==> src/rtl/uart_pkg.sv <==
// Shared types and constants for the UART transmit arbiter.
package uart_pkg;

  typedef enum logic [1:0] {IDLE, LAUNCH, SEND} uart_arb_state_t;

  localparam int UART_CHAR_W       = 8;
  localparam int UART_PISO_DIVIDER = 4096;

endpackage

==> src/rtl/uart_tx_arbiter_rr_pick.sv <==
// Combinational round-robin picker: first valid requester at or above ptr_i, wrapping.
module rr_pick
  import uart_pkg::*;
#(
  parameter int NUM_REQ = 2,
  parameter int IDW     = (NUM_REQ > 1) ? $clog2(NUM_REQ) : 1
) (
  input  logic [NUM_REQ-1:0] valid_i,
  input  logic [IDW-1:0]     ptr_i,
  output logic [IDW-1:0]     winner_o,
  output logic               any_valid_o
);

  logic [IDW-1:0] cand;

  always_comb begin
    winner_o    = '0;
    any_valid_o = 1'b0;
    cand        = ptr_i;
    for (int k = 0; k < NUM_REQ; k++) begin
      if (!any_valid_o && valid_i[cand]) begin
        any_valid_o = 1'b1;
        winner_o    = cand;
      end
      // Explicit wrap keeps the candidate in range when NUM_REQ is not a power of two.
      cand = (cand == IDW'(NUM_REQ - 1)) ? '0 : cand + 1'b1;
    end
  end

endmodule

==> src/rtl/uart_tx_arbiter.sv <==
// Round-robin sharing of the piso UART shifter among NUM_REQ byte sources.
// Optional launch timeout enabled by defining UART_TX_ARB_TIMEOUT_EN.
module uart_tx_arbiter
  import uart_pkg::*;
#(
  parameter int NUM_REQ        = 2,
  parameter int CHAR_W         = UART_CHAR_W,
  parameter int CNT_W          = 16,
  parameter int TIMEOUT_CYCLES = 65535
) (
  input  logic                        clock,
  input  logic                        reset,
  input  logic [NUM_REQ-1:0]          req_valid,
  input  logic [NUM_REQ*CHAR_W-1:0]   req_data,
  output logic [NUM_REQ-1:0]          req_ready,
  output logic [CHAR_W-1:0]           piso_tx_data,
  output logic                        piso_data_ready,
  input  logic                        piso_tx_busy,
  output logic [$clog2(NUM_REQ)-1:0]  grant_id,
  output logic                        arb_busy,
  output logic [CNT_W-1:0]            tx_count,
  output logic                        err_timeout
);

  localparam int GID_W = $clog2(NUM_REQ);

  uart_arb_state_t   state_q, state_d;
  logic [GID_W-1:0]  ptr_q, ptr_d;
  logic [GID_W-1:0]  grant_q, grant_d;
  logic [CHAR_W-1:0] data_q, data_d;
  logic              dr_q, dr_d;
  logic [CNT_W-1:0]  cnt_q, cnt_d;
  logic              s1_q, s2_q, s3_q;
  logic              busy_rise, busy_fall;
  logic [GID_W-1:0]  winner;
  logic              any_valid;

`ifdef UART_TX_ARB_TIMEOUT_EN
  localparam int TO_W = $clog2(TIMEOUT_CYCLES + 1);
  logic [TO_W-1:0] to_q, to_d;
  logic            err_q, err_d;
`else
  logic unused_timeout;
  assign unused_timeout = (TIMEOUT_CYCLES == 0);
`endif

  rr_pick #(
    .NUM_REQ (NUM_REQ),
    .IDW     (GID_W)
  ) u_rr_pick (
    .valid_i     (req_valid),
    .ptr_i       (ptr_q),
    .winner_o    (winner),
    .any_valid_o (any_valid)
  );

  // tx_busy crosses from the shifter clock; s3 is history for edge detection.
  always_ff @(posedge clock or posedge reset) begin
    if (reset) begin
      s1_q <= 1'b0;
      s2_q <= 1'b0;
      s3_q <= 1'b0;
    end else begin
      s1_q <= piso_tx_busy;
      s2_q <= s1_q;
      s3_q <= s2_q;
    end
  end

  assign busy_rise = s2_q & ~s3_q;
  assign busy_fall = ~s2_q & s3_q;

  always_comb begin
    req_ready = '0;
    if (state_q == IDLE && !s2_q && any_valid) req_ready[winner] = 1'b1;
  end

  always_comb begin
    state_d = state_q;
    ptr_d   = ptr_q;
    grant_d = grant_q;
    data_d  = data_q;
    dr_d    = dr_q;
    cnt_d   = cnt_q;
`ifdef UART_TX_ARB_TIMEOUT_EN
    to_d    = to_q;
    err_d   = 1'b0;
`endif
    case (state_q)
      IDLE: begin
        // A shifter still busy from before a reset must finish before the next launch.
        if (!s2_q && any_valid) begin
          data_d  = req_data[winner*CHAR_W +: CHAR_W];
          grant_d = winner;
          ptr_d   = (winner == GID_W'(NUM_REQ - 1)) ? '0 : winner + 1'b1;
          dr_d    = 1'b1;
          state_d = LAUNCH;
`ifdef UART_TX_ARB_TIMEOUT_EN
          to_d    = '0;
`endif
        end
      end
      LAUNCH: begin
        if (busy_rise) begin
          dr_d    = 1'b0;
          state_d = SEND;
        end
`ifdef UART_TX_ARB_TIMEOUT_EN
        else if (to_q == TO_W'(TIMEOUT_CYCLES - 1)) begin
          dr_d    = 1'b0;
          err_d   = 1'b1;
          state_d = IDLE;
        end else begin
          to_d = to_q + 1'b1;
        end
`endif
      end
      SEND: begin
        if (busy_fall) begin
          cnt_d   = cnt_q + 1'b1;
          state_d = IDLE;
        end
      end
      default: state_d = IDLE;
    endcase
  end

  // data_ready is registered so the other clock domain never sees a decode glitch.
  always_ff @(posedge clock or posedge reset) begin
    if (reset) begin
      state_q <= IDLE;
      ptr_q   <= '0;
      grant_q <= '0;
      data_q  <= '0;
      dr_q    <= 1'b0;
      cnt_q   <= '0;
    end else begin
      state_q <= state_d;
      ptr_q   <= ptr_d;
      grant_q <= grant_d;
      data_q  <= data_d;
      dr_q    <= dr_d;
      cnt_q   <= cnt_d;
    end
  end

`ifdef UART_TX_ARB_TIMEOUT_EN
  always_ff @(posedge clock or posedge reset) begin
    if (reset) begin
      to_q  <= '0;
      err_q <= 1'b0;
    end else begin
      to_q  <= to_d;
      err_q <= err_d;
    end
  end
  assign err_timeout = err_q;
`else
  assign err_timeout = 1'b0;
`endif

  assign piso_tx_data    = data_q;
  assign piso_data_ready = dr_q;
  assign grant_id        = grant_q;
  assign arb_busy        = (state_q != IDLE);
  assign tx_count        = cnt_q;

endmodule
==> config.mk <==
export PLATFORM = asap7
export DESIGN_NAME = uart_tx_arbiter
export DESIGN_NICKNAME = d
export VERILOG_FILES = /design/src/rtl/uart_pkg.sv /design/src/rtl/uart_tx_arbiter_rr_pick.sv /design/src/rtl/uart_tx_arbiter.sv
export SDC_FILE = /design/constraint.sdc
export NUM_CORES = 1
export LEC_CHECK = 0
export BUFFER_PORTS_ARGS = -buffer_cell BUFx2_ASAP7_75t_R
export CORE_ASPECT_RATIO = 1.5
export CORE_MARGIN = 1
export CORE_UTILIZATION = 48
export CORNER = BC
export DETAILED_ROUTE_END_ITERATION = 10
export PLACE_DENSITY = 0.77
export SYNTH_ARGS = -nofsm -noshare
export SYNTH_HDL_FRONTEND = slang
export SYNTH_SLANG_ARGS = --single-unit
==> constraint.sdc <==
# times in ps, capacitances in fF
create_clock -name clock -period 220 [get_ports clock]
set_clock_uncertainty 5 [all_clocks]
set_input_delay 66 -clock clock [delete_from_list [all_inputs] [get_ports clock]]
set_output_delay 66 -clock clock [all_outputs]
set_load 2 [all_outputs]
## Word-level counts from Yosys, hierarchy flattened

Cells that the tools add are included.

- Register bits: 32
- Memory bits (writable): 0
- Input bits: 21
- Bits in latches: 0
- Memories kept: 0
- Output and inout port bits: 30
- Word-level logic and storage cells: 60
- Bits in read-only memories: 0

- Multipliers: 0
- Mux-type cells: 20
- Bitwise logic cells: 4
- Order comparisons: 4
- Shifts and indexed selects: 1
- $add $sub $neg: 3
- Reductions and logical operators: 14
- Equality and inequality tests: 5
- Divide/modulo/power cells: 0

Operators by type and width:

| operator | count |
|---|---|
| $add 16x1->16 const B | 1 |
| $shiftx 16x5->8 | 1 |
| $mux 1 | 13 |
| $mux 2 | 4 |
| $lt 1x2->1 const B | 3 |
| $pmux 2 s3 | 1 |
| $reduce_and 3->1 | 2 |
| $logic_and 1x1->1 | 5 |
| $ne 2x2->1 const B | 2 |
| $reduce_and 2->1 | 2 |
| $reduce_bool 2->1 | 2 |
| $add 1x1->1 const B | 2 |
| $and 1x1->1 | 2 |
| $eq 2x1->1 const B | 1 |
| $eq 2x2->1 const B | 1 |
| $logic_not 1->1 | 2 |
| $logic_not 2->1 | 1 |
| $ne 2x1->1 const B | 1 |
| $not 1->1 | 2 |
| $pmux 1 s2 | 1 |
| $demux 1 s1 | 1 |
| $ge 1x1->1 const B | 1 |

## Logic depth before layout (Yosys ltp)

Gate-level depths: netlist (run 1).

- Depth after elaboration: 11
- Mapped depth: 5
- Mapped depth without buffers: 4

## Cells and area by module

From an unflattened synthesis (run 1), not the netlist that was laid out.

- Cell total of the unflattened synthesis: 162
- Area, all modules: 23.780 sq um

Modules (own cells, without submodules):

| module | sequential area each (sq um) | area each (sq um) | cells an instance | instances |
|---|---|---|---|---|
| uart_tx_arbiter | 12.131 | 23.532 | 159 | 1 |
| rr_pick | 0.000 | 0.248 | 3 | 1 |

## Worst setup path after synthesis (run 1)

Ideal clock, no wire load.

- Path type: input port to output port
- Start: in req_valid[0]
- End: out req_ready[0]
- Data required time: 149.0 ps
- Arrival: 174.1 ps
- Path slack: -25.1 ps
- Stages on the path: 5
- Buffers on the path: 2
- Cell sequence: OA211x2 > BUFx2 > NAND2x1 > BUFx2 > NOR2x1

- Longest elaborated chain between the ends: 11
- Elaborated cells on any way between the ends: 17
- Classes of those cells: order compare (2); mux (11); reduce/logical (4)

Ends and longest elaborated chain:

| item | line | text |
|---|---|---|
| start: declaration | uart_tx_arbiter.sv:13 | `input logic [NUM_REQ-1:0] req_valid,` |
| $mux 1 (not written as such) (2 in a row) | uart_tx_arbiter_rr_pick.sv:21 | `if (!any_valid_o && valid_i[cand]) begin` |
| $mux 1 | uart_tx_arbiter_rr_pick.sv:21 |  |
| $logic_not 1->1 | uart_tx_arbiter_rr_pick.sv:21 |  |
| $logic_and 1x1->1 | uart_tx_arbiter_rr_pick.sv:21 |  |
| $mux 1 | uart_tx_arbiter_rr_pick.sv:21 |  |
| $lt 1x2->1 (not written as such) or $ge 1x1->1 (tied branches) | uart_tx_arbiter.sv:75 | `if (state_q == IDLE && !s2_q && any_valid) req_ready[winner] = 1'b1;` |
| $logic_and 1x1->1 (not written as such) | uart_tx_arbiter.sv:75 |  |
| $mux 1 (not written as such) | uart_tx_arbiter.sv:75 |  |
| $demux 1 s1 | uart_tx_arbiter.sv:75 |  |
| $mux 2 * | uart_tx_arbiter.sv:75 |  |
| end: declaration | uart_tx_arbiter.sv:15 | `output logic [NUM_REQ-1:0] req_ready,` |

Mark *: on every way between the ends. The rest lies on a longest branch, timed or not. The select of a mux whose other input is x is not followed.

## Worst setup path after layout (run 1)

- Start: reg state_q[1]
- End: out req_ready[1]

- Longest elaborated chain between the ends: 4

Ends and longest elaborated chain:

| item | line | text |
|---|---|---|
| start: declaration | uart_tx_arbiter.sv:27 | `uart_arb_state_t state_q, state_d;` |
| start signal: assignment | uart_tx_arbiter.sv:138 | `state_q <= state_d;` |
| $logic_not 2->1 | uart_tx_arbiter.sv:75 |  |
| $logic_and 1x1->1 (2 in a row) | uart_tx_arbiter.sv:75 |  |
| $mux 2 | uart_tx_arbiter.sv:75 |  |

No other way between the ends.

==> flow_summary.html, run 1 <==
<table>
<tr><th>Metric</th><th>Value</th></tr>
<tr><th colspan="2">Synth</th></tr>
<tr><td>Post-synthesis sequential area ratio</td><td>50.3%</td></tr>
<tr><td>Library cells used by synthesis</td><td>26</td></tr>
<tr><td>Leading area contributor after synthesis</td><td>DFFASRHQNx1_ASAP7_75t_R</td></tr>
<tr><td>Count of synthesis-stage warnings from yosys</td><td>1</td></tr>
<tr><td>Post-Syn Area</td><td>24.1 µm²</td></tr>
<tr><td>Synth Register Bits</td><td>32</td></tr>
<tr><td>Synth Instances</td><td>157</td></tr>
<tr><td>Leading cell types by total area after synthesis</td><td>DFFASRHQNx1_ASAP7_75t_R 50%, OA31x2_ASAP7_75t_R 7.3%, XNOR2x2_ASAP7_75t_R 6.6%, AND2x2_ASAP7_75t_R 6.5%, INVx1_ASAP7_75t_R 5.6%</td></tr>
<tr><td>Post-synthesis async set-or-reset flop share</td><td>100%</td></tr>
<tr><td>Avg Synthesized Cell Area</td><td>0.154 µm²</td></tr>
<tr><td>Top FF cell, synth</td><td>DFFASRHQNx1_ASAP7_75t_R</td></tr>
<tr><td>Post-synth top area share</td><td>50.3%</td></tr>
<tr><th colspan="2">Placement</th></tr>
<tr><td>DP HPWL</td><td>343 µm</td></tr>
<tr><td>Post-placement setup slack</td><td>-0.690 ps</td></tr>
<tr><td>Buffers added on ports</td><td>49</td></tr>
<tr><td>Global placement routability congestion</td><td>0.543</td></tr>
<tr><td>Post-Place Cell Area</td><td>31.8 µm²</td></tr>
<tr><th colspan="2">Timing</th></tr>
<tr><td>Headroom to the max-slew limit</td><td>77.0%</td></tr>
<tr><td>Share of the cycle needed by the critical path after routing</td><td>106%</td></tr>
<tr><td>Final worst-path setup slack</td><td>-12.7 ps</td></tr>
<tr><td>Maximum clock frequency</td><td>4300 MHz</td></tr>
<tr><td>Total setup violations reported at the end of the flow</td><td>2</td></tr>
<tr><td>Unrepaired setup endpoints after global routing</td><td>yes</td></tr>
<tr><td>Transition time at the pin with the least slew margin</td><td>73.6 ps</td></tr>
<tr><td>Hold Violations, Final</td><td>0</td></tr>
<tr><td>Final Max Tran Viols</td><td>0</td></tr>
<tr><td>Final min period</td><td>233 ps</td></tr>
<tr><th colspan="2">Die</th></tr>
<tr><td>Standard-cell row count</td><td>31</td></tr>
<tr><td>I/O pin count</td><td>51</td></tr>
<tr><td>Floorplan core area</td><td>47.9 µm²</td></tr>
<tr><td>Initial core utilization</td><td>50.4%</td></tr>
<tr><td>Total die area</td><td>83.2 µm²</td></tr>
<tr><td>Horizontal die dimension</td><td>7.79 µm</td></tr>
<tr><td>Vertical die dimension</td><td>10.7 µm</td></tr>
<tr><th colspan="2">CTS</th></tr>
<tr><td>CTS tree</td><td>built</td></tr>
<tr><td>Total number of clock tree sinks</td><td>32</td></tr>
<tr><td>H-tree level count</td><td>2</td></tr>
<tr><td>Clock transition time at the flip-flop clock pins of the worst setup and hold paths</td><td>21 ps</td></tr>
<tr><td>Cts bufs inserted</td><td>5</td></tr>
<tr><td>Clock latency of the later-clocked register in the worst-skew pair</td><td>37 ps</td></tr>
<tr><td>Clock root cell</td><td>BUFx2_ASAP7_75t_R</td></tr>
<tr><td>Maximum buffer depth of the clock tree</td><td>2</td></tr>
<tr><th colspan="2">Layout</th></tr>
<tr><td>Final std cell area, no fill</td><td>32.9 µm²</td></tr>
<tr><td>Number of diodes</td><td>0</td></tr>
<tr><td>Fillers</td><td>264</td></tr>
<tr><td>Total area of sequential cells</td><td>12.1 µm²</td></tr>
<tr><td># nets final</td><td>279</td></tr>
<tr><td>Area grow syn2layout</td><td>36.2%</td></tr>
<tr><td>Multi-input logic area</td><td>10.0 µm²</td></tr>
<tr><td>Ratio of cells with drive above 1 in the final layout</td><td>47.3%</td></tr>
<tr><th colspan="2">Job</th></tr>
<tr><td>Max_cap viols</td><td>0</td></tr>
<tr><th colspan="2">Outcome</th></tr>
<tr><td>Failing checks</td><td>setup timing</td></tr>
<tr><td>Status</td><td>complete, but fails checks</td></tr>
<tr><th colspan="2">Global routing</th></tr>
<tr><td>Via count of the first global-routing pass</td><td>1748</td></tr>
<tr><td>Overflow after GRT</td><td>0</td></tr>
<tr><td>Overall fraction of global-route tracks in use</td><td>7.05%</td></tr>
<tr><td>Wire length of the first global-routing pass</td><td>742 µm</td></tr>
<tr><td>Largest net degree at the start of global routing</td><td>33</td></tr>
<tr><th colspan="2">Drt</th></tr>
<tr><td>Detailed-route DRC error count</td><td>0</td></tr>
<tr><td>Via count of the routed design</td><td>1667</td></tr>
<tr><td>DRT Pass-1 Iters</td><td>2</td></tr>
<tr><td>Final antenna-violating net count</td><td>0</td></tr>
<tr><td>Routed via count divided by cell count</td><td>5.21</td></tr>
<tr><td>Wire per inst</td><td>1.32 µm</td></tr>
<tr><td>Total Wirelength</td><td>421 µm</td></tr>
<tr><td>Number of design-rule violations left by the first detailed-router iteration</td><td>37</td></tr>
<tr><th colspan="2">Setup path</th></tr>
<tr><td>Category of the worst setup path launch point</td><td>register</td></tr>
<tr><td>Worst endpoint data arrival time</td><td>162 ps</td></tr>
<tr><td>Type of the worst setup path</td><td>register to output port</td></tr>
<tr><td>CP endpoint kind</td><td>output port</td></tr>
<tr><td>Worst endpoint required time</td><td>149 ps</td></tr>
<tr><td>Crit Path Max Fanout</td><td>4</td></tr>
<tr><th colspan="2">Worst hold path</th></tr>
<tr><td>Worst hold path class</td><td>input pin to register</td></tr>
<tr><th colspan="2">Power</th></tr>
<tr><td>Total Power Consumption</td><td>771 µW</td></tr>
<tr><td>VDD IR-drop max</td><td>0.00868 V</td></tr>
<tr><td>Static Leak</td><td>16.1 nW</td></tr>
<tr><td>PD cells</td><td>23400 nW/µm²</td></tr>
</table>
per-stage QoR:
| stage | std cells | util [%] | setup TNS (ps) | hold slack [ps] |
|---|---|---|---|---|
| 2_1_floorplan | 188 | - | 0 | 25.8 |
| 4_1_cts | 319 | 68.4 | -27.0 | 20.2 |
| 6_report | 320 | 68.6 | -22.4 | 20.9 |
| 3_5_place_dp | 309 | 66.4 | -0.690 | 26.7 |
| 5_1_grt | 320 | 68.6 | -33.5 | 18.1 |
| 3_3_place_gp | 309 | 66.4 | 0 | 26.7 |
metal layers:
metal	share of wire (%)	routed length, µm	GRT usage (%)
M2	32	135	12.2
M3	50	212	14.9
M4	12	51	4.03
M5	5.0	21	3.44
M6	0	0	0
M7	0	0	0
critical path, stage by stage, from the launching register on:
cell	delay [ps]
DFFASRHQNx1_ASAP7_75t_R	48
OA211x2_ASAP7_75t_R	35
NAND2x2_ASAP7_75t_R	13
NOR2x1_ASAP7_75t_R	12
BUFx3_ASAP7_75t_R	16
power by group:
group          switching [mW]  total [mW]  leakage, nW  internal, mW
sequential             0.0264       0.275         3.54         0.249
combinational           0.165       0.359         12.1         0.193
clock                  0.0702       0.137        0.489        0.0669
total                   0.262       0.771         16.1         0.509
logic make-up after synthesis:
logic type | Yosys count | synth area share [%]
XOR/XNOR | 13 | 8.82
AO/OA/AOI/OAI | 28 | 15.6
other | 2 | 0.363
AND/OR/NAND/NOR | 44 | 16.9
flip-flops | 32 | 50.3
buffers and inverters | 38 | 7.98
layout make-up:
cell class | instances | area share (%)
clock buffers | 7 | 2.04
inverters | 32 | 4.30
multi-input cells | 85 | 30.6
flip-flops and latches | 32 | 36.9
well taps | 62 | 5.50
tie cells | 33 | 4.39
repair buffers | 69 | 16.3
cell usage after synthesis (2+ instances only):
library cell,n
DFFASRHQNx1_ASAP7_75t_R,32
INVx1_ASAP7_75t_R,31
AND2x2_ASAP7_75t_R,18
AO21x1_ASAP7_75t_R,10
XNOR2x2_ASAP7_75t_R,10
OA31x2_ASAP7_75t_R,8
BUFx2_ASAP7_75t_R,5
OR3x1_ASAP7_75t_R,5
OR4x1_ASAP7_75t_R,5
NOR2x1_ASAP7_75t_R,4
OAI21x1_ASAP7_75t_R,4
NAND2x1_ASAP7_75t_R,3
OR2x2_ASAP7_75t_R,3
OR5x1_ASAP7_75t_R,3
XNOR2x1_ASAP7_75t_R,3
AOI21x1_ASAP7_75t_R,2
OA211x2_ASAP7_75t_R,2
layout by cell type, fill, tap and decap left out:
master | synthesis | routed
OR3x1_ASAP7_75t_R | 5 | 5
INVx1_ASAP7_75t_R | 31 | 31
OA21x2_ASAP7_75t_R | 1 | 1
BUFx3_ASAP7_75t_R | 0 | 22
BUFx2_ASAP7_75t_R | 5 | 53
OR3x2_ASAP7_75t_R | 1 | 1
TIEHIx1_ASAP7_75t_R | 1 | 32
NAND2x1_ASAP7_75t_R | 3 | 2
OR4x1_ASAP7_75t_R | 5 | 5
XNOR2x2_ASAP7_75t_R | 10 | 10
DFFASRHQNx1_ASAP7_75t_R | 32 | 32
OA31x2_ASAP7_75t_R | 8 | 8
AO32x1_ASAP7_75t_R | 1 | 1
XNOR2x1_ASAP7_75t_R | 3 | 3
BUFx12_ASAP7_75t_R | 0 | 1
OR3x4_ASAP7_75t_R | 1 | 1
AND4x1_ASAP7_75t_R | 1 | 1
INVx2_ASAP7_75t_R | 1 | 1
OR5x1_ASAP7_75t_R | 3 | 3
AO21x1_ASAP7_75t_R | 10 | 10
OA211x2_ASAP7_75t_R | 2 | 2
NOR2x1_ASAP7_75t_R | 4 | 4
AOI21x1_ASAP7_75t_R | 2 | 2
OR2x2_ASAP7_75t_R | 3 | 3
OAI21x1_ASAP7_75t_R | 4 | 4
NAND2x2_ASAP7_75t_R | 0 | 1
TIELOx1_ASAP7_75t_R | 1 | 1
AND2x2_ASAP7_75t_R | 18 | 18
worst paths after layout:
path / slack [ps] / depth (start not counted) / from / end
setup / recovery: -13 / 4 / state_q[1]$_DFFE_PP0P_ / req_ready[1]
max in group asynchronous: 145 / 3 / reset / ptr_q$_DFFE_PP0P_
min in group asynchronous: 45 / 3 / reset / tx_count[12]$_DFFE_PP0P_
hold / removal: 21 / 1 / piso_tx_busy / s1_q$_DFF_PP0_
setup reg to reg: 9 / 5 / state_q[1]$_DFFE_PP0P_ / tx_count[6]$_DFFE_PP0P_
hold reg to reg: 27 / 1 / s1_q$_DFF_PP0_ / s2_q$_DFF_PP0_
registers in the layout, summed over array words and instances, names as in the netlist:
signal and cells:
s3_q 1, grant_id 1, s2_q 1, ptr_q 1, tx_count 16, piso_tx_data 8, state_q 2, piso_data_ready 1
s1_q 1
timing repair:
item,CTS,global route
hold buffers,0,0
pin swaps,4,1
setup buffers,3,1
setup endpoints to repair,2,2
gates resized for setup,2,0
(Power assumes the default switching activity.)
==> run 2: changes to the inputs <==
Settings changed: CORE_UTILIZATION 48 to 53, PLACE_DENSITY 0.77 to 0.81.
Clock period 220 ps to 225 ps, I/O delays scaled along.
==> flow_summary.html, run 2 (synthesis results as in run 1) <==
<table>
<tr><th>Metric</th><th>Value</th></tr>
<tr><th colspan="2">Layout</th></tr>
<tr><td>Final non-filler cell total</td><td>313 (was 320)</td></tr>
<tr><td># nets final</td><td>273 (was 279)</td></tr>
<tr><td>Most common cell after layout, fill and taps aside</td><td>BUFx2_ASAP7_75t_R (unchanged)</td></tr>
<tr><td>Commonest non-fill, non-tap cells in the layout</td><td>54 x BUFx2_ASAP7_75t_R, 32 x DFFASRHQNx1_ASAP7_75t_R, 32 x TIEHIx1_ASAP7_75t_R (was 53 x BUFx2_ASAP7_75t_R, 32 x DFFASRHQNx1_ASAP7_75t_R, 32 x TIEHIx1_ASAP7_75t_R)</td></tr>
<tr><td>Max FFs per register</td><td>16 (unchanged)</td></tr>
<tr><td>Ratio of cells with drive above 1 in the final layout</td><td>46.2% (was 47.3%)</td></tr>
<tr><td>Area grow syn2layout</td><td>33.8% (was 36.2%)</td></tr>
<tr><td>Fillers</td><td>217 (was 264)</td></tr>
<tr><td>Number of diodes</td><td>0 (unchanged)</td></tr>
<tr><th colspan="2">Placement</th></tr>
<tr><td>Global placement routability congestion</td><td>0.550 (was 0.543)</td></tr>
<tr><td>Placed Cells</td><td>304 (was 309)</td></tr>
<tr><td>Buffers added on ports</td><td>49 (unchanged)</td></tr>
<tr><td>Post-placement setup slack</td><td>4.58 ps (was -0.690 ps)</td></tr>
<tr><td>DP HPWL</td><td>338 µm (was 343 µm)</td></tr>
<tr><th colspan="2">Die</th></tr>
<tr><td>Floorplan core area</td><td>44.2 µm² (was 47.9 µm²)</td></tr>
<tr><td>Horizontal die dimension</td><td>7.51 µm (was 7.79 µm)</td></tr>
<tr><td>I/O pin count</td><td>51 (unchanged)</td></tr>
<tr><td>Vertical die dimension</td><td>10.3 µm (was 10.7 µm)</td></tr>
<tr><td>Standard-cell row count</td><td>30 (was 31)</td></tr>
<tr><td>Initial core utilization</td><td>54.6% (was 50.4%)</td></tr>
<tr><td>Total die area</td><td>77.1 µm² (was 83.2 µm²)</td></tr>
<tr><th colspan="2">Setup path</th></tr>
<tr><td>Slack of the worst reg-to-reg path</td><td>13 ps (was 9 ps)</td></tr>
<tr><td>Category of the worst setup path launch point</td><td>register (unchanged)</td></tr>
<tr><td>Worst endpoint data arrival time</td><td>157 ps (was 162 ps)</td></tr>
<tr><td>CP endpoint kind</td><td>output port (unchanged)</td></tr>
<tr><td>Series of cell instances along the critical path</td><td>OA211x2 -&gt; NAND2x2 -&gt; NOR2x1 -&gt; BUFx3 (unchanged)</td></tr>
<tr><td>Buffers plus inverters on the worst setup path</td><td>1 (unchanged)</td></tr>
<tr><td>Worst R2R Start</td><td>tx_count[3]$_DFFE_PP0P_ (was state_q[1]$_DFFE_PP0P_)</td></tr>
<tr><td>RR Endpoint</td><td>tx_count[6]$_DFFE_PP0P_ (unchanged)</td></tr>
<tr><td>Crit Path Max Fanout</td><td>3 (was 4)</td></tr>
<tr><td>Worst endpoint required time</td><td>153 ps (was 149 ps)</td></tr>
<tr><td>Slowest CP cell</td><td>DFFASRHQNx1_ASAP7_75t_R (unchanged)</td></tr>
<tr><td>Reg2reg path depth</td><td>4 (was 5)</td></tr>
<tr><td>Largest delay share family, worst path</td><td>flip-flops (unchanged)</td></tr>
<tr><td>Crit-path max cell delay</td><td>46 ps (was 48 ps)</td></tr>
<tr><td>Type of the worst setup path</td><td>register to output port (unchanged)</td></tr>
<tr><td>Number of logic stages on the critical path including buffering</td><td>4 (unchanged)</td></tr>
<tr><th colspan="2">CTS</th></tr>
<tr><td>H-tree level count</td><td>2 (unchanged)</td></tr>
<tr><td>Clock latency of the later-clocked register in the worst-skew pair</td><td>37 ps (about the same)</td></tr>
<tr><td>Clock root cell</td><td>BUFx2_ASAP7_75t_R (unchanged)</td></tr>
<tr><td>Cts bufs inserted</td><td>5 (unchanged)</td></tr>
<tr><td>CTS tree</td><td>built (unchanged)</td></tr>
<tr><td>Maximum buffer depth of the clock tree</td><td>2 (unchanged)</td></tr>
<tr><td>Total number of clock tree sinks</td><td>32 (unchanged)</td></tr>
<tr><td>Clock transition time at the flip-flop clock pins of the worst setup and hold paths</td><td>21 ps (about the same)</td></tr>
<tr><th colspan="2">Power</th></tr>
<tr><td>Static Leak</td><td>15.4 nW (was 16.1 nW)</td></tr>
<tr><td>VDD IR-drop max</td><td>0.00745 V (was 0.00868 V)</td></tr>
<tr><td>PD cells</td><td>22800 nW/µm² (was 23400 nW/µm²)</td></tr>
<tr><th colspan="2">Outcome</th></tr>
<tr><td>Status</td><td>complete, but fails checks (unchanged)</td></tr>
<tr><td>Failing checks</td><td>setup timing (unchanged)</td></tr>
<tr><th colspan="2">Worst hold path</th></tr>
<tr><td>Endpoint of the worst hold-timing path</td><td>s1_q$_DFF_PP0_ (unchanged)</td></tr>
<tr><td>Worst hold path class</td><td>input pin to register (unchanged)</td></tr>
<tr><td>Cell depth of the worst min-delay path</td><td>1 (unchanged)</td></tr>
<tr><td>Worst Hold Launch</td><td>piso_tx_busy (unchanged)</td></tr>
<tr><th colspan="2">Drt</th></tr>
<tr><td>Via count of the routed design</td><td>1660 (was 1667)</td></tr>
<tr><td>DR WL M4</td><td>48 µm (was 51 µm)</td></tr>
<tr><td>Total Wirelength</td><td>415 µm (was 421 µm)</td></tr>
<tr><td>Number of design-rule violations left by the first detailed-router iteration</td><td>21 (was 37)</td></tr>
<tr><td>M2 wire length</td><td>131 µm (was 135 µm)</td></tr>
<tr><td>Final antenna-violating net count</td><td>0 (unchanged)</td></tr>
<tr><td>Routed via count divided by cell count</td><td>5.30 (was 5.21)</td></tr>
<tr><td>M3 layer wire length in the routed design</td><td>215 µm (was 212 µm)</td></tr>
<tr><td>Detailed-route DRC error count</td><td>0 (unchanged)</td></tr>
<tr><td>DRT Pass-1 Iters</td><td>2 (unchanged)</td></tr>
<tr><td>Wire per inst</td><td>1.33 µm (was 1.32 µm)</td></tr>
<tr><td>Top sig layer</td><td>M5 (unchanged)</td></tr>
<tr><th colspan="2">Global routing</th></tr>
<tr><td>Via count of the first global-routing pass</td><td>1639 (was 1748)</td></tr>
<tr><td>Overflow after GRT</td><td>0 (unchanged)</td></tr>
<tr><td>Largest net degree at the start of global routing</td><td>33 (unchanged)</td></tr>
<tr><td>Overall fraction of global-route tracks in use</td><td>6.90% (was 7.05%)</td></tr>
<tr><td>Wire length of the first global-routing pass</td><td>700 µm (was 742 µm)</td></tr>
<tr><th colspan="2">Timing</th></tr>
<tr><td>Unrepaired setup endpoints after global routing</td><td>yes (unchanged)</td></tr>
<tr><td>Transition time at the pin with the least slew margin</td><td>77.0 ps (was 73.6 ps)</td></tr>
<tr><td>Final worst-path setup slack</td><td>-4.37 ps (was -12.7 ps)</td></tr>
<tr><td>Share of the cycle needed by the critical path after routing</td><td>102%</td></tr>
<tr><td>Total setup violations reported at the end of the flow</td><td>2 (unchanged)</td></tr>
<tr><td>Headroom to the max-slew limit</td><td>75.9% (was 77.0%)</td></tr>
<tr><td>Final min period</td><td>229 ps</td></tr>
<tr><td>Maximum clock frequency</td><td>4360 MHz</td></tr>
<tr><td>Hold Violations, Final</td><td>0 (unchanged)</td></tr>
<tr><td>Final Max Tran Viols</td><td>0 (unchanged)</td></tr>
<tr><th colspan="2">Job</th></tr>
<tr><td>Max_cap viols</td><td>0 (unchanged)</td></tr>
</table>
[run 2: cell count changes in the layout (fill, tap and decap cells not counted)]
cell / delta
BUFx12_ASAP7_75t_R: -1
BUFx2_ASAP7_75t_R: +1
BUFx3_ASAP7_75t_R: -6
BUFx8_ASAP7_75t_R: +1
[run 2: metal layers]
metal	GRT usage [%]	up-vias
M7	0	-
M1	-	650
M5	2.88	0
M3	14.5	91
M4	4.05	25
M2	12.2	894
M6	0	0
[run 2: per-stage QoR]
stage,area [µm²],power [mW],util (%),hold WS [ps],TNS (ps)
global placement,31.5,0.606,71.3,26.2,0
detailed placement,31.5,0.610,71.3,26.6,0
CTS,32.3,0.742,73.1,21.9,-8.65
global route,32.3,0.763,73.1,20.7,-18.2
finish,32.3,0.738,73.1,22.2,-7.11
floorplan,25.7,0.510,-,25.8,0
[run 2: what timing repair did]
action / 4_1_cts / 5_1_grt
setup buffers: 1 / 0
endpoints found under the setup margin: 2 / 2
hold buffers: 0 / 0
pin swaps: 3 / 1
gates resized for setup: 2 / 0
[run 2: worst max path at each step]
stage,to,start,slack [ps]
2_1_floorplan,req_ready[0],req_valid[0],0.6
3_3_place_gp,req_ready[1],req_valid[1],6
3_5_place_dp,req_ready[1],req_valid[1],5
4_1_cts,req_ready[1],state_q[1]$_DFFE_PP0P_,-5
5_1_grt,req_ready[1],state_q[0]$_DFFE_PP0P_,-10
6_report,req_ready[1],state_q[0]$_DFFE_PP0P_,-4
[run 2: power by group]
part	total [mW]	internal, mW	switching, mW
Combinational	0.340	0.179	0.161
Sequential	0.268	0.243	0.0251
Clock	0.130	0.0610	0.0689
[run 2: area by class of cell]
cell class,instances,area [µm²],share of cell area (%)
inverters,32,1.41,4.38
multi-input cells,85,10.0,31.1
well taps,60,1.75,5.42
flip-flops and latches,32,12.1,37.6
tie cells,33,1.44,4.47
clock buffers,8,0.685,2.12
repair buffers,63,4.83,14.9
[run 2: worst reg2reg max path, stage delays in order (launching register included)]
cell	delay, ps
DFFASRHQNx1_ASAP7_75t_R	45
OR4x1_ASAP7_75t_R	28
OR5x1_ASAP7_75t_R	57
OR3x4_ASAP7_75t_R	43
XNOR2x2_ASAP7_75t_R	21
==> run 3: changes to the inputs <==
Settings changed: CELL_PAD_IN_SITES_DETAIL_PLACEMENT set to 0, CELL_PAD_IN_SITES_GLOBAL_PLACEMENT set to 1, CORE_UTILIZATION 53 to 42, PLACE_DENSITY 0.81 to not set, PLACE_DENSITY_LB_ADDON set to 0.1, SYNTH_HIERARCHICAL set to 1, SYNTH_MINIMUM_KEEP_SIZE set to 0.
==> flow_summary.html, run 3 <==
<table>
<tr><th>Metric</th><th>Value</th></tr>
<tr><th colspan="2">Synth</th></tr>
<tr><td>Post-synthesis async set-or-reset flop share</td><td>100% (unchanged)</td></tr>
<tr><td>Leading area contributor after synthesis</td><td>DFFASRHQNx1_ASAP7_75t_R (unchanged)</td></tr>
<tr><td>Library cells used by synthesis</td><td>30 (was 26)</td></tr>
<tr><td>Synth Register Bits</td><td>32 (unchanged)</td></tr>
<tr><td>Top FF cell, synth</td><td>DFFASRHQNx1_ASAP7_75t_R (unchanged)</td></tr>
<tr><td>Most common library cells after synthesis</td><td>41 x INVx1_ASAP7_75t_R, 32 x DFFASRHQNx1_ASAP7_75t_R, 11 x AOI21x1_ASAP7_75t_R (was 32 x DFFASRHQNx1_ASAP7_75t_R, 31 x INVx1_ASAP7_75t_R, 18 x AND2x2_ASAP7_75t_R)</td></tr>
<tr><td>Count of synthesis-stage warnings from yosys</td><td>33 (was 1)</td></tr>
<tr><td>Leading cell types by total area after synthesis</td><td>DFFASRHQNx1_ASAP7_75t_R 51%, INVx1_ASAP7_75t_R 7.5%, XNOR2x2_ASAP7_75t_R 6.1%, AOI21x1_ASAP7_75t_R 5.4%, OA211x2_ASAP7_75t_R 4.4% (was DFFASRHQNx1_ASAP7_75t_R 50%, OA31x2_ASAP7_75t_R 7.3%, XNOR2x2_ASAP7_75t_R 6.6%, AND2x2_ASAP7_75t_R 6.5%, INVx1_ASAP7_75t_R 5.6%)</td></tr>
<tr><td>Leading cell type by number of instances after synthesis</td><td>INVx1_ASAP7_75t_R (was DFFASRHQNx1_ASAP7_75t_R)</td></tr>
<tr><td>Avg Synthesized Cell Area</td><td>0.147 µm² (was 0.154 µm²)</td></tr>
<tr><td>Post-synthesis sequential area ratio</td><td>51.0% (was 50.3%)</td></tr>
<tr><td>Synth Instances</td><td>162 (was 157)</td></tr>
<tr><td>Post-Syn Area</td><td>23.8 µm² (was 24.1 µm²)</td></tr>
<tr><td>Post-synth top area share</td><td>51.0% (was 50.3%)</td></tr>
<tr><th colspan="2">Setup path</th></tr>
<tr><td>Slack of the worst reg-to-reg path</td><td>22 ps (was 13 ps)</td></tr>
<tr><td>Buffers plus inverters on the worst setup path</td><td>1 (unchanged)</td></tr>
<tr><td>Crit-path max cell delay</td><td>54 ps (was 46 ps)</td></tr>
<tr><td>Largest delay share family, worst path</td><td>simple AND/OR/NAND/NOR gates (was flip-flops)</td></tr>
<tr><td>Slowest CP cell</td><td>DFFASRHQNx1_ASAP7_75t_R (unchanged)</td></tr>
<tr><td>Category of the worst setup path launch point</td><td>register (unchanged)</td></tr>
<tr><td>Type of the worst setup path</td><td>register to output port (unchanged)</td></tr>
<tr><td>Worst endpoint required time</td><td>153 ps (about the same)</td></tr>
<tr><td>CP endpoint kind</td><td>output port (unchanged)</td></tr>
<tr><td>Crit Path Max Fanout</td><td>3 (unchanged)</td></tr>
<tr><td>Worst endpoint data arrival time</td><td>162 ps (was 157 ps)</td></tr>
<tr><td>Series of cell instances along the critical path</td><td>AND2x2 -&gt; AND3x1 -&gt; AND2x2 -&gt; BUFx3 (was OA211x2 -&gt; NAND2x2 -&gt; NOR2x1 -&gt; BUFx3)</td></tr>
<tr><td>Most repeated library cell on the critical path</td><td>AND2x2_ASAP7_75t_R</td></tr>
<tr><th colspan="2">Drt</th></tr>
<tr><td>Routed via count divided by cell count</td><td>5.16 (was 5.30)</td></tr>
<tr><td>Total Wirelength</td><td>416 µm (was 415 µm)</td></tr>
<tr><td>Detailed-route DRC error count</td><td>0 (unchanged)</td></tr>
<tr><td>Wire per inst</td><td>1.30 µm (was 1.33 µm)</td></tr>
<tr><td>Number of design-rule violations left by the first detailed-router iteration</td><td>16 (was 21)</td></tr>
<tr><td>Final antenna-violating net count</td><td>0 (unchanged)</td></tr>
<tr><td>Via count of the routed design</td><td>1655 (was 1660)</td></tr>
<tr><td>DRT Pass-1 Iters</td><td>2 (unchanged)</td></tr>
<tr><th colspan="2">Power</th></tr>
<tr><td>Reg power frac</td><td>43.3% (was 36.3%)</td></tr>
<tr><td>Part of the total power dissipated in combinational logic</td><td>35.1% (was 46.1%)</td></tr>
<tr><td>NetSw</td><td>224 µW (was 255 µW)</td></tr>
<tr><td>Static Leak</td><td>15.7 nW (was 15.4 nW)</td></tr>
<tr><td>PD cells</td><td>20200 nW/µm² (was 22800 nW/µm²)</td></tr>
<tr><td>VDD IR-drop max</td><td>0.00352 V (was 0.00745 V)</td></tr>
<tr><td>Net switching share of the total power</td><td>34.8% (was 34.5%)</td></tr>
<tr><td>Clock group share of total power</td><td>21.5% (was 17.6%)</td></tr>
<tr><td>Internal power of the cells</td><td>420 µW (was 483 µW)</td></tr>
<tr><th colspan="2">Layout</th></tr>
<tr><td>Multi-input logic area</td><td>9.07 µm² (was 10.0 µm²)</td></tr>
<tr><td>Total area of sequential cells</td><td>12.1 µm² (unchanged)</td></tr>
<tr><td>Fillers</td><td>340 (was 217)</td></tr>
<tr><td>Ratio of cells with drive above 1 in the final layout</td><td>41.2% (was 46.2%)</td></tr>
<tr><td>Most common cell after layout, fill and taps aside</td><td>BUFx2_ASAP7_75t_R (unchanged)</td></tr>
<tr><td>Number of diodes</td><td>0 (unchanged)</td></tr>
<tr><td># nets final</td><td>276 (was 273)</td></tr>
<tr><td>Final non-filler cell total</td><td>321 (was 313)</td></tr>
<tr><td>Final std cell area, no fill</td><td>31.9 µm² (was 32.3 µm²)</td></tr>
<tr><td>Area grow syn2layout</td><td>34.3% (was 33.8%)</td></tr>
<tr><td>Max FFs per register</td><td>16 (unchanged)</td></tr>
<tr><td>Commonest non-fill, non-tap cells in the layout</td><td>52 x BUFx2_ASAP7_75t_R, 41 x INVx1_ASAP7_75t_R, 32 x DFFASRHQNx1_ASAP7_75t_R, 32 x TIEHIx1_ASAP7_75t_R, 14 x BUFx3_ASAP7_75t_R (was 54 x BUFx2_ASAP7_75t_R, 32 x DFFASRHQNx1_ASAP7_75t_R, 32 x TIEHIx1_ASAP7_75t_R)</td></tr>
<tr><th colspan="2">Global routing</th></tr>
<tr><td>Overflow after GRT</td><td>0 (unchanged)</td></tr>
<tr><td>Layer carrying the most global-route usage</td><td>M3 (unchanged)</td></tr>
<tr><td>Largest net degree at the start of global routing</td><td>33 (unchanged)</td></tr>
<tr><td>Global-route M3 utilization</td><td>12.0% (was 14.5%)</td></tr>
<tr><td>GRT M4 Usage</td><td>3.78% (was 4.05%)</td></tr>
<tr><td>Via count of the first global-routing pass</td><td>1574 (was 1639)</td></tr>
<tr><td>Wire length of the first global-routing pass</td><td>686 µm (was 700 µm)</td></tr>
<tr><td>Overall fraction of global-route tracks in use</td><td>5.92% (was 6.90%)</td></tr>
<tr><td>GR M2 Demand/Resource</td><td>11.0% (was 12.2%)</td></tr>
<tr><th colspan="2">Die</th></tr>
<tr><td>Total die area</td><td>91.3 µm² (was 77.1 µm²)</td></tr>
<tr><td>Standard-cell row count</td><td>33 (was 30)</td></tr>
<tr><td>Horizontal die dimension</td><td>8.14 µm (was 7.51 µm)</td></tr>
<tr><td>I/O pin count</td><td>51 (unchanged)</td></tr>
<tr><td>Vertical die dimension</td><td>11.2 µm (was 10.3 µm)</td></tr>
<tr><td>Floorplan core area</td><td>54.4 µm² (was 44.2 µm²)</td></tr>
<tr><td>Initial core utilization</td><td>43.7% (was 54.6%)</td></tr>
<tr><th colspan="2">CTS</th></tr>
<tr><td>CTS tree</td><td>built (unchanged)</td></tr>
<tr><td>H-tree level count</td><td>2 (unchanged)</td></tr>
<tr><td>Clock transition time at the flip-flop clock pins of the worst setup and hold paths</td><td>21 ps (about the same)</td></tr>
<tr><td>Maximum buffer depth of the clock tree</td><td>2 (unchanged)</td></tr>
<tr><td>Cts bufs inserted</td><td>5 (unchanged)</td></tr>
<tr><td>Clock root cell</td><td>BUFx2_ASAP7_75t_R (unchanged)</td></tr>
<tr><td>Total number of clock tree sinks</td><td>32 (unchanged)</td></tr>
<tr><td>Clock latency of the later-clocked register in the worst-skew pair</td><td>37 ps (about the same)</td></tr>
<tr><th colspan="2">Placement</th></tr>
<tr><td>Buffers added on ports</td><td>49 (unchanged)</td></tr>
<tr><td>Global placement routability congestion</td><td>0.541 (was 0.550)</td></tr>
<tr><td>DP HPWL</td><td>327 µm (was 338 µm)</td></tr>
<tr><td>Placed Cells</td><td>312 (was 304)</td></tr>
<tr><td>Post-Place Cell Area</td><td>30.9 µm² (was 31.5 µm²)</td></tr>
<tr><th colspan="2">Timing</th></tr>
<tr><td>Hold Violations, Final</td><td>0 (unchanged)</td></tr>
<tr><td>Hold_ws</td><td>22.0 ps (was 22.2 ps)</td></tr>
<tr><td>Final Max Tran Viols</td><td>0 (unchanged)</td></tr>
<tr><td>Final worst-path setup slack</td><td>-9.13 ps (was -4.37 ps)</td></tr>
<tr><td>Maximum clock frequency</td><td>4270 MHz (was 4360 MHz)</td></tr>
<tr><td>Final min period</td><td>234 ps (was 229 ps)</td></tr>
<tr><td>Transition time at the pin with the least slew margin</td><td>71.7 ps (was 77.0 ps)</td></tr>
<tr><td>Headroom to the max-slew limit</td><td>77.6% (was 75.9%)</td></tr>
<tr><td>Total setup violations reported at the end of the flow</td><td>2 (unchanged)</td></tr>
<tr><td>Unrepaired setup endpoints after global routing</td><td>yes (unchanged)</td></tr>
<tr><td>Share of the cycle needed by the critical path after routing</td><td>104% (was 102%)</td></tr>
<tr><th colspan="2">Job</th></tr>
<tr><td>Max_cap viols</td><td>0 (unchanged)</td></tr>
<tr><th colspan="2">Worst hold path</th></tr>
<tr><td>Worst hold path class</td><td>input pin to register (unchanged)</td></tr>
<tr><th colspan="2">Outcome</th></tr>
<tr><td>Failing checks</td><td>setup timing (unchanged)</td></tr>
<tr><td>Status</td><td>complete, but fails checks (unchanged)</td></tr>
</table>
run 3: layout make-up:
type / instances / area share, %
sequential: 32 / 38.0
timing repair buffer: 62 / 15.0
tie: 33 / 4.52
inverter: 42 / 5.80
clock buffer: 7 / 2.24
tap: 66 / 6.03
multi-input combinational: 79 / 28.4
run 3: timing repair:
item / 4_1_cts / 5_1_grt
setup buffers: 1 / 1
gates resized for setup: 1 / 4
hold buffers: 0 / 0
pin swaps: 2 / 2
endpoints found under the setup margin: 2 / 2
run 3: final timing paths:
| check | startpoint | to | depth (start not counted) |
|---|---|---|---|
| setup reg to reg | tx_count[0]$_DFFE_PP0P_ | tx_count[15]$_DFFE_PP0P_ | 4 |
| max in group asynchronous | reset | tx_count[12]$_DFFE_PP0P_ | 3 |
| setup / recovery | s2_q$_DFF_PP0_ | req_ready[1] | 4 |
| hold / removal | piso_tx_busy | s1_q$_DFF_PP0_ | 1 |
| hold reg to reg | s1_q$_DFF_PP0_ | s2_q$_DFF_PP0_ | 1 |
| min in group asynchronous | reset | tx_count[7]$_DFFE_PP0P_ | 3 |
run 3: power groups by stage:
stage	sequential [mW]	clock (mW)	combinational, mW
floorplan	0.277	0	0.153
global placement	0.288	0	0.215
detailed placement	0.288	0	0.217
CTS	0.281	0.141	0.221
global route	0.282	0.146	0.241
finish	0.279	0.139	0.227
run 3: cells by family (layout without fill, tap and decap cells):
group                  Yosys count  in the layout  share of synthesized area, %
buffers and inverters           49            111                          10.7
AO/OA/AOI/OAI                   28             28                          13.2
other                            2             33                         0.368
AND/OR/NAND/NOR                 38             38                          15.7
XOR/XNOR                        13             13                          9.01
flip-flops                      32             32                          51.0
run 3: per-layer routing:
metal | vias to the layer above | wire, µm
M5 | 0 | 20
M4 | 26 | 45
M6 | 0 | 0
M2 | 894 | 147
M1 | 643 | -
M7 | - | 0
M3 | 92 | 202
run 3: through the flow:
step | TNS [ps] | util (%) | power, mW | worst slack (ps)
floorplan | 0 | - | 0.430 | 1.18
global placement | -8.86 | 56.8 | 0.503 | -8.86
detailed placement | -9.79 | 56.8 | 0.504 | -9.79
CTS | -22.3 | 58.3 | 0.643 | -11.5
global route | -26.0 | 58.7 | 0.670 | -14.2
finish | -14.9 | 58.7 | 0.644 | -9.13
